$ cat src/rtl/demux1x4_router_pkg.sv
// Shared types and constants for the 1-to-4 demux router.
// Lane indices are 2 bits wide; mode selects static or round-robin targeting.
package demux1x4_router_pkg;

    localparam int NUM_LANES = 4;

    typedef logic [1:0] lane_idx_t;

    localparam logic MODE_SEL = 1'b0;
    localparam logic MODE_RR  = 1'b1;

endpackage

$ cat src/rtl/demux_lane_slot.sv
// One output lane of the router: a single registered entry and its valid bit,
// plus a wrapping count of the words this lane has accepted.
module demux_lane_slot
    import demux1x4_router_pkg::*;
#(
    parameter int DATA_W = 4,
    parameter int CNT_W  = 8
) (
    input  logic              clk,
    input  logic              rst_n,
    input  logic              load,
    input  logic [DATA_W-1:0] din,
    input  logic              out_ready,
    output logic              out_valid,
    output logic [DATA_W-1:0] dout,
    output logic [CNT_W-1:0]  cnt
);

    logic              valid_q, valid_d;
    logic [DATA_W-1:0] data_q,  data_d;
    logic [CNT_W-1:0]  cnt_q,   cnt_d;

    // A load wins over a drain, so a lane can empty and refill in one cycle.
    always_comb begin
        valid_d = valid_q;
        data_d  = data_q;
        cnt_d   = cnt_q;
        if (load) begin
            valid_d = 1'b1;
            data_d  = din;
            cnt_d   = cnt_q + CNT_W'(1);
        end else if (valid_q && out_ready) begin
            valid_d = 1'b0;
        end
    end

    always_ff @(posedge clk or negedge rst_n) begin
        if (!rst_n) begin
            valid_q <= 1'b0;
            data_q  <= '0;
            cnt_q   <= '0;
        end else begin
            valid_q <= valid_d;
            data_q  <= data_d;
            cnt_q   <= cnt_d;
        end
    end

    assign out_valid = valid_q;
    assign dout      = data_q;
    assign cnt       = cnt_q;

endmodule

$ cat src/rtl/demux1x4_router.sv
// 1-to-4 valid/ready demux: each input word goes to the lane picked by s, or
// to the round-robin pointer in RR mode. A full, stalled target blocks input.
module demux1x4_router
    import demux1x4_router_pkg::*;
#(
    parameter int DATA_W = 4,
    parameter int CNT_W  = 8
) (
    input  logic              clk,
    input  logic              rst_n,
    input  logic              mode,
    input  logic [1:0]        s,
    input  logic              in_valid,
    output logic              in_ready,
    input  logic [DATA_W-1:0] I,
    output logic [3:0]        out_valid,
    input  logic [3:0]        out_ready,
    output logic [DATA_W-1:0] f0,
    output logic [DATA_W-1:0] f1,
    output logic [DATA_W-1:0] f2,
    output logic [DATA_W-1:0] f3,
    output logic [CNT_W-1:0]  cnt0,
    output logic [CNT_W-1:0]  cnt1,
    output logic [CNT_W-1:0]  cnt2,
    output logic [CNT_W-1:0]  cnt3,
    output logic [1:0]        rr_ptr
);

    lane_idx_t         rr_ptr_q, rr_ptr_d;
    lane_idx_t         tgt;
    logic              fire;
    logic [3:0]        load;
    logic [DATA_W-1:0] f_arr   [NUM_LANES];
    logic [CNT_W-1:0]  cnt_arr [NUM_LANES];

    assign tgt      = (mode == MODE_SEL) ? s : rr_ptr_q;
    assign in_ready = !out_valid[tgt] || out_ready[tgt];
    assign fire     = in_valid && in_ready;

    always_comb begin
        load = '0;
        for (int k = 0; k < NUM_LANES; k++) begin
            load[k] = fire && (tgt == lane_idx_t'(k));
        end
    end

    // Pointer only moves on an accepted word in RR mode; a stall never skips.
    always_comb begin
        rr_ptr_d = rr_ptr_q;
        if (fire && (mode == MODE_RR)) begin
            rr_ptr_d = rr_ptr_q + lane_idx_t'(1);
        end
    end

    always_ff @(posedge clk or negedge rst_n) begin
        if (!rst_n) begin
            rr_ptr_q <= '0;
        end else begin
            rr_ptr_q <= rr_ptr_d;
        end
    end

    for (genvar k = 0; k < NUM_LANES; k++) begin : g_lane
        demux_lane_slot #(
            .DATA_W (DATA_W),
            .CNT_W  (CNT_W)
        ) u_slot (
            .clk       (clk),
            .rst_n     (rst_n),
            .load      (load[k]),
            .din       (I),
            .out_ready (out_ready[k]),
            .out_valid (out_valid[k]),
            .dout      (f_arr[k]),
            .cnt       (cnt_arr[k])
        );
    end

    assign f0     = f_arr[0];
    assign f1     = f_arr[1];
    assign f2     = f_arr[2];
    assign f3     = f_arr[3];
    assign cnt0   = cnt_arr[0];
    assign cnt1   = cnt_arr[1];
    assign cnt2   = cnt_arr[2];
    assign cnt3   = cnt_arr[3];
    assign rr_ptr = rr_ptr_q;

endmodule
$ cat config.mk
export PLATFORM = asap7
export DESIGN_NAME = demux1x4_router
export DESIGN_NICKNAME = d
export VERILOG_FILES = /design/src/rtl/demux1x4_router_pkg.sv /design/src/rtl/demux_lane_slot.sv /design/src/rtl/demux1x4_router.sv
export SDC_FILE = /design/constraint.sdc
export NUM_CORES = 1
export LEC_CHECK = 0
export BUFFER_PORTS_ARGS = -buffer_cell BUFx2_ASAP7_75t_R
export CELL_PAD_IN_SITES_DETAIL_PLACEMENT = 0
export CELL_PAD_IN_SITES_GLOBAL_PLACEMENT = 1
export CORE_UTILIZATION = 47
export CORNER = TC
export DETAILED_ROUTE_END_ITERATION = 7
export PLACE_DENSITY_LB_ADDON = 0.1
export SLEW_MARGIN = 0
export SYNTH_ARGS = -nofsm -noshare
export SYNTH_HDL_FRONTEND = slang
export SYNTH_SLANG_ARGS = --single-unit
$ cat constraint.sdc
# times in ps, capacitances in fF
create_clock -name clk -period 510 [get_ports clk]
set_input_delay 102 -clock clk [delete_from_list [all_inputs] [get_ports clk]]
set_output_delay 102 -clock clk [all_outputs]
set_load 3 [all_outputs]
# Yosys cells after proc, flatten, opt, wreduce, memory -nomap -nowiden
# Cells that the tools add are included.
# word_totals
regBits,54
in_bits,14
out_inout_bits,55
# classes
n_addsub,5
order_cmp,1
n_eq_ne,3
mux,13
n_reduce_logical,17
# op_table
op,n
$add 8x1->8 const B,4
$logic_and 1x1->1,10
$mux 1,10
$reduce_bool 2->1,4
$bmux 1 s2,2
$eq 2x2->1 const B,2
$lt 2x3->1 const B,1
$add 2x1->2 const B,1
$eq 2x1->1 const B,1
$logic_not 2->1,1
$mux 2,1
$logic_not 1->1,1
$logic_or 1x1->1,1

# Longest topological paths before layout
# Gate-level depths: netlist (run 1).
# logic_depth
word_depth,8
mapped_depth,7
ltp_nobuf,6

# Modules after synthesis
# Synthesis (run 1) repeated with hierarchy kept, for this count alone.
# hier_totals
hier_cells,244
hier_area_um2,37.106
# by_module_without_submodules
module,n_inst,cells_each,area_each_um2
demux_lane_slot,4,52,8.281
demux1x4_router,1,36,3.980

# Worst setup path before layout (run 1)
# OpenSTA, ideal clock, no wires.
# synth_timing
path_type,input to register
from,in mode
to,reg g_lane[1].u_slot.cnt_q[7]
arrival_ps,294.9
path_slack_ps,187.3
stages,6
n_path_buf,0
cell_sequence,INVx3 -> AND2x4 -> OR5x1 -> OR4x2 -> OR5x1 -> XNOR2x1
# synth_between
elab_chain_cells,7
word_cells_on_any_way,10
cone_classes,eq/ne (1); mux (5); reduce/logical (4)
# synth_rtl
item,line,rtl
start: declaration,demux1x4_router.sv:11,"input logic mode,"
$mux 2 (*),demux1x4_router.sv:36,assign tgt = (mode == MODE_SEL) ? s : rr_ptr_q;
$bmux 1 s2,demux1x4_router.sv:37,assign in_ready = !out_valid[tgt] || out_ready[tgt];
$mux 1 (not written as such),demux1x4_router.sv:37,
$logic_not 1->1,demux1x4_router.sv:37,
$logic_or 1x1->1,demux1x4_router.sv:37,
$logic_and 1x1->1,demux1x4_router.sv:38,assign fire = in_valid && in_ready;
$logic_and 1x1->1 (*),demux1x4_router.sv:43,load[k] = fire && (tgt == lane_idx_t'(k));
end signal: assignment,demux_lane_slot.sv:45,cnt_q <= cnt_d;
end: declaration,demux_lane_slot.sv:21,"logic [CNT_W-1:0] cnt_q, cnt_d;"
# Mark *: on every way between the ends. The rest lies on a longest branch, timed or not. The select of a mux whose other input is x is not followed.
# A chain may end at the register's enable or synchronous reset.

# Worst setup path in the final report (run 1)
# layout_timing
from,reg g_lane[0].u_slot.valid_q
to,out in_ready
# layout_between
elab_chain_cells,4
# layout_rtl
item,line,rtl
start: declaration,demux_lane_slot.sv:19,"logic valid_q, valid_d;"
start signal: assignment,demux_lane_slot.sv:43,valid_q <= valid_d;
$bmux 1 s2,demux1x4_router.sv:37,
$mux 1 (not written as such),demux1x4_router.sv:37,
$logic_not 1->1,demux1x4_router.sv:37,
$logic_or 1x1->1,demux1x4_router.sv:37,
end: declaration,demux1x4_router.sv:14,"output logic in_ready,"
# Every way passes these cells. The select of a mux whose other input is x is not followed.

==> metrics.yaml, run 1 <==
yosys.area_share.simple_pct: 19.51
overflow: 0
timing.rr.end: "g_lane[3].u_slot.cnt[4]"
vias: 2500
dpl_cell_area_um2: 47.02
cts_tree: "built"
io_pins: 69
ys_seq_area_share_pct: 53.30
avgViaCountPerCell: 5.631
report.final.slew_viol_count: 0
avgSynthCellArea_um2: 0.1494
root_buffer: "BUFx2"
grt_max_degree: 55
fillCellCount: 487
setup-violations-final: 0
hold-worst-slack_ps: 57.58
grt_pass1_wl_um: 1119
min_period_ps: 376.9
switchingPower_w: 0.0002253
p_per_area_nw_per_um2: 11750
routedWlPerCell_um: 1.507
crit_type: "reg -> out"
synth_comb_area_leader: "simple AND/OR/NAND/NOR gates"
critPathMaxFanout: 3
yosysTopAreaCell: "DFFASRHQNx1"
r2r_slack_ps: 197
p_leak_nw: 30.77
worst_pin_slew_ps: 253.6
tns_ps: 0
cts_setup_buffers: 0
drt_iter0_markers: 53
hold_path_depth: 1
drive_gt1_share_pct: 35.71
syn_inst: 257
fmax_mhz: 2653
synth.most_common_cell: "INVx1"
grt_pass1_vias: 2433
drcViolationCount: 0
peakVddDrop_v: 0.002348
r2r_cells: 6
worstPathCellList: "OR2x2 > OR3x1 > AO21x1 > AND2x2 > BUFx2"
hpwl_um: 518.1
final_nets: 391
drt-total-wl_um: 669
ctsHtreeMaxLevel: 2
fin_util_pct: 59.62
cp-end-kind: "primary output"
cp_num_cells: 5
cpPeakStageDelay_ps: 81
syn_to_final_growth_pct: 23.99
synth-async-reset-ratio_pct: 100.0
slew_headroom_pct: 20.74
start_kind: "register"
hold_class: "reg -> reg"
p_seq_share_pct: 43.3
fin_skew_ps: 7.023
power.total_w: 0.0005593
yosys_warnings: 1
clkTransAtPathRegs_ps: 50
firstDrtPassIters: 2
synth_compound_area_share_pct: 7.973
numClockSinks: 54
start_util_pct: 48.08
synthTopCellsByCount: "INVx1 (57), DFFASRHQNx1 (54), XNOR2x2 (21), NAND2x1 (19), AND2x2 (14)"
ys.flop_type: "DFFASRHQNx1"
die_w_um: 11.04
holdBufCountCts: 0
io_buffers: 68
ys_types: 24
cts.path.max_buffers: 2
cpMaxStageDelayCell: "DFFASRHQNx1"
outcome: "completed"
synthXorXnorAreaFrac_pct: 10.59
die_h_um: 11.04
worst-path-buf-inv: 1
hold_viol: 0
die_area_um2: 121.9
power.internal_w: 0.0003340
gp_congestion: 0.5113
finalCritPeriodShare_pct: 73.90
worstHoldStart: "g_lane[2].u_slot.cnt[2]"
ys_ff_latch: 54
cp_data_required_time_ps: 408
switching_share_pct: 40.28
grt_usage_pct: 6.965
insertedDiodeCount: 0
drv_cap: 0
critPathLaunch: "g_lane[0].u_slot.out_valid"
core_um2: 79.87
holdPathEnd: "g_lane[2].u_slot.cnt[2]"
synthAdderAreaFrac_pct: 0
cpLargestDelayFamily: "simple AND/OR/NAND/NOR gates"
clkPwrFrac_pct: 9.6
yosys-top-cells-area: "DFFASRHQNx1 (53%), XNOR2x2 (8.8%), INVx1 (6.5%), NAND2x1 (4.3%), AND2x2 (3.2%)"
cts_resized: 0
worstPathArrival_ps: 275
combPwrFrac_pct: 47.1
clk_latency_ps: 59
rows: 33
r2r-start: "rr_ptr[0]"
final_area_um2: 47.62
yosys.area.top_type_share_pct: 53.30
ant_nets: 0
cts_buffers: 5
synth_area_um2: 38.40
rsz0062_at_grt: "false"
==> power groups by stage <==
stage / Combinational [W] / Clock [W] / Sequential (W)
after floorplan: 0.000195 / 0 / 0.000240
after global placement: 0.000265 / 0 / 0.000247
final: 0.000264 / 0.0000534 / 0.000242
after global routing: 0.000277 / 0.0000579 / 0.000247
after detailed placement: 0.000266 / 0 / 0.000247
after CTS: 0.000267 / 0.0000546 / 0.000243
==> cells by family (layout without fill, tap and decap cells) <==
| kind of cell | after synthesis | count (layout) |
|---|---|---|
| and+or+nand+nor | 79 | 79 |
| other | 1 | 54 |
| AOI/OAI and AO/OA | 30 | 30 |
| xor gates and xnor gates | 25 | 25 |
| buffers and inverters | 68 | 136 |
| DFF | 54 | 54 |
==> final cells by class <==
| type | count | area (um2) | area share [%] |
|---|---|---|---|
| flip-flops and latches | 54 | 20.47 | 42.99 |
| well taps | 66 | 1.925 | 4.042 |
| tie cells | 54 | 2.362 | 4.960 |
| inverters | 60 | 2.683 | 5.634 |
| repair buffers | 68 | 4.957 | 10.41 |
| multi-input cells | 134 | 14.62 | 30.71 |
| clock buffers | 6 | 0.4374 | 0.9186 |
| clock inverters | 2 | 0.1604 | 0.3368 |
==> placed cells by master (no fill, tap or decap), types with 3 or more instances in the layout <==
cell          n
AND2x2       14
AO21x1        9
AOI21x1       3
BUFx2        74
DFFASRHQNx1  54
INVx1        57
NAND2x1      19
NOR2x1        6
OA21x2       12
OAI21x1       6
OR2x2         5
OR3x1        10
OR4x1        10
OR5x1         7
TIEHIx1      54
XNOR2x1       4
XNOR2x2      21
==> registers in the layout (all words and copies together) (netlist names) <==
signal / cells
g_lane.u_slot.cnt: 32
g_lane.u_slot.dout: 16
g_lane.u_slot.out_valid: 4
rr_ptr: 2
==> stage by stage <==
| stage | instances | setup slack [ps] |
|---|---|---|
| after floorplan | 310 | 187.3 |
| final | 444 | 133.1 |
| after global placement | 436 | 146.0 |
| after CTS | 444 | 133.0 |
| after detailed placement | 436 | 144.5 |
| after global routing | 444 | 122.5 |
==> worst max-delay path by stage <==
| stage | to | slack, ps |
|---|---|---|
| detailed placement | in_ready | 144 |
| global route | in_ready | 123 |
| floorplan | g_lane[1].u_slot.cnt[7] | 187 |
| CTS | in_ready | 133 |
| global placement | in_ready | 146 |
| finish | in_ready | 133 |
==> worst reg2reg max path, stage by stage (launching register included) <==
cell         delay (ps)
DFFASRHQNx1          77
INVx2                20
NAND2x1              18
AND2x2               28
OR4x1                66
OR5x1                59
XNOR2x2              30
==> per-layer routing <==
layer	wire, um	GRT usage, %
M5	39	2.833
M7	0	0
M3	317	13.55
M2	257	15.08
M6	0	0
M4	54	2.858
Power figures use the tool's default switching activity.
==> run 2, diff against run 1 <==
- ABC_AREA: unset -> 1
- CORE_UTILIZATION: 47 -> 41
- clock period: 510 -> 320 ps (I/O delays scaled with it)
==> metrics.yaml, run 2 <==
syn_inst: 357
final_cell_mix: "OAI21x1 (111), INVx1 (69), BUFx2 (67), DFFASRHQNx1 (54), TIEHIx1 (54)"
drive_gt1_share_pct: 31.36
outcome: "complete, but fails checks"
worst_pin_slew_ps: 131.6
die_w_um: 13.13
syn_to_final_growth_pct: 25.47
grt_pass1_wl_um: 1651
critPathMaxFanout: 4
io_pins: 69
crit_type: "reg -> out"
hold-worst-slack_ps: 14.79
ys_ff_latch: 54
root_buffer: "BUFx4"
core_um2: 119.6
hpwl_um: 756
clkTransAtPathRegs_ps: 28
synth.most_common_cell: "OAI21x1"
p_leak_nw: 45.79
final_nets: 522
vias: 3514
rows: 40
synth-async-reset-ratio_pct: 100.0
yosys_warnings: 1
ys_seq_area_share_pct: 40.28
min_period_ps: 330.8
setup_ws_ps: -10.79
ys_types: 19
violations: "setup timing"
grt_pass1_vias: 3299
cts.path.max_buffers: 2
worstPathArrival_ps: 267
hold_viol: 0
ant_nets: 0
io_buffers: 68
cts_tree: "built"
drt_iter0_markers: 45
yosys-top-cells-area: "DFFASRHQNx1 (40%), OAI21x1 (25%), XOR2x2 (7.6%), INVx1 (5.9%), NAND2x1 (3.4%)"
drt-total-wl_um: 1033
multi_input_area_um2: 25.30
clk_latency_ps: 59
largest_reg_flops: 32
die_h_um: 13.13
cp-end-kind: "primary output"
grt_max_degree: 30
grt_usage_pct: 7.250
fillCellCount: 708
finalCritPeriodShare_pct: 103.4
setup-violations-final: 1
regArea_um2: 20.47
fin_util_pct: 53.34
synthTopCellsByCount: "OAI21x1 (111), INVx1 (69), DFFASRHQNx1 (54), XOR2x2 (24), NAND2x1 (20)"
start_kind: "register"
avgViaCountPerCell: 5.986
routedWlPerCell_um: 1.760
report.final.slew_viol_count: 0
gp_congestion: 0.5180
fin_skew_ps: 4.457
drcViolationCount: 0
yosysTopAreaCell: "DFFASRHQNx1"
cp_data_required_time_ps: 256
layout_commonest_cell: "OAI21x1"
cts_buffers: 5
firstDrtPassIters: 3
hold_class: "in -> reg"
die_area_um2: 172.5
rsz0062_at_grt: "true"
ys.flop_type: "DFFASRHQNx1"
avgSynthCellArea_um2: 0.1424
synth_area_um2: 50.83
drv_cap: 0
p_per_area_nw_per_um2: 17270
start_util_pct: 42.51
numClockSinks: 54
yosys.area.top_type_share_pct: 40.28
overflow: 0
fmax_mhz: 3023
insertedDiodeCount: 0
slew_headroom_pct: 58.88
peakVddDrop_v: 0.006942
ctsHtreeMaxLevel: 2
[run 2: report_power, final]
group          switching [W]  internal, W  leakage (nW)   total, W
Sequential         0.0000544     0.000286          8.60   0.000340
Clock              0.0000592    0.0000391         0.836  0.0000983
Combinational       0.000394     0.000269          36.3   0.000663
[run 2: layer usage]
| layer | track usage, % | routed length (um) | vias to the layer above |
|---|---|---|---|
| M1 | - | - | 1362 |
| M2 | 17.44 | 434 | 1976 |
| M3 | 13.65 | 499 | 134 |
| M4 | 1.944 | 63 | 42 |
| M5 | 2.586 | 36 | 0 |
| M6 | 0 | 0 | 0 |
| M7 | 0 | 0 | - |
[run 2: path summary, 6_finish.rpt]
kind / start / end / slack [ps] / cells past startpoint
max in group asynchronous: rst_n / g_lane[2].u_slot.cnt[3] / 208 / 2
worst max-delay path: rr_ptr[0] / in_ready / -11 / 8
worst min-delay path: out_ready[3] / g_lane[3].u_slot.out_valid / 15 / 2
min in group asynchronous: rst_n / g_lane[3].u_slot.cnt[6] / 16 / 1
worst max register to register: rr_ptr[0] / g_lane[1].u_slot.cnt[0] / 3 / 12
worst min register to register: g_lane[1].u_slot.out_valid / g_lane[1].u_slot.out_valid / 62 / 1
[run 2: layout make-up]
type	count	area share [%]
Tie cell	54	3.704
Tap cell	80	3.658
Inverter	72	5.075
Multi-Input combinational cell	214	39.67
Timing Repair Buffer	107	14.72
Sequential cell	54	32.10
Clock buffer	6	1.075
[run 2: kinds of logic (layout without fill, tap and decap cells)]
kind of cell              after synthesis  in the layout  share of synthesized area [%]
and+or+nand+nor                        58             61                          11.16
buffers and inverters                  91            185                          10.96
xor gates and xnor gates               28             28                          8.835
other                                   1             54                        0.08606
DFF                                    54             54                          40.28
AOI/OAI and AO/OA                     125            125                          28.69
[run 2: timing repair]
item,in CTS,in global routing
hold buffers,0,0
setup buffers,11,6
pin swaps,9,16
endpoints found under the setup margin,1,43
resized for setup,5,12
hold endpoints to repair,0,0
cloned,0,5
[run 2: worst max-delay path: stages (launching register included)]
cell	delay, ps
DFFASRHQNx1	74
BUFx3	29
INVx3	10
NAND2x2	13
AOI21x1	16
OAI21x1	13
NAND2x1	18
NAND2x1	12
BUFx3	22
[run 2: through the flow]
stage	cells	cell area [um2]	worst slack (ps)	power [W]	setup TNS (ps)
finish	587	63.77	-10.79	0.001101	-10.79
floorplan	410	53.14	5.522	0.0008246	0
CTS	578	62.50	-11.38	0.001095	-11.38
global route	587	63.77	-22.68	0.001151	-192.4
detailed placement	562	60.68	-5.723	0.0009732	-200.1
global placement	562	60.68	-4.123	0.0009672	-140.7
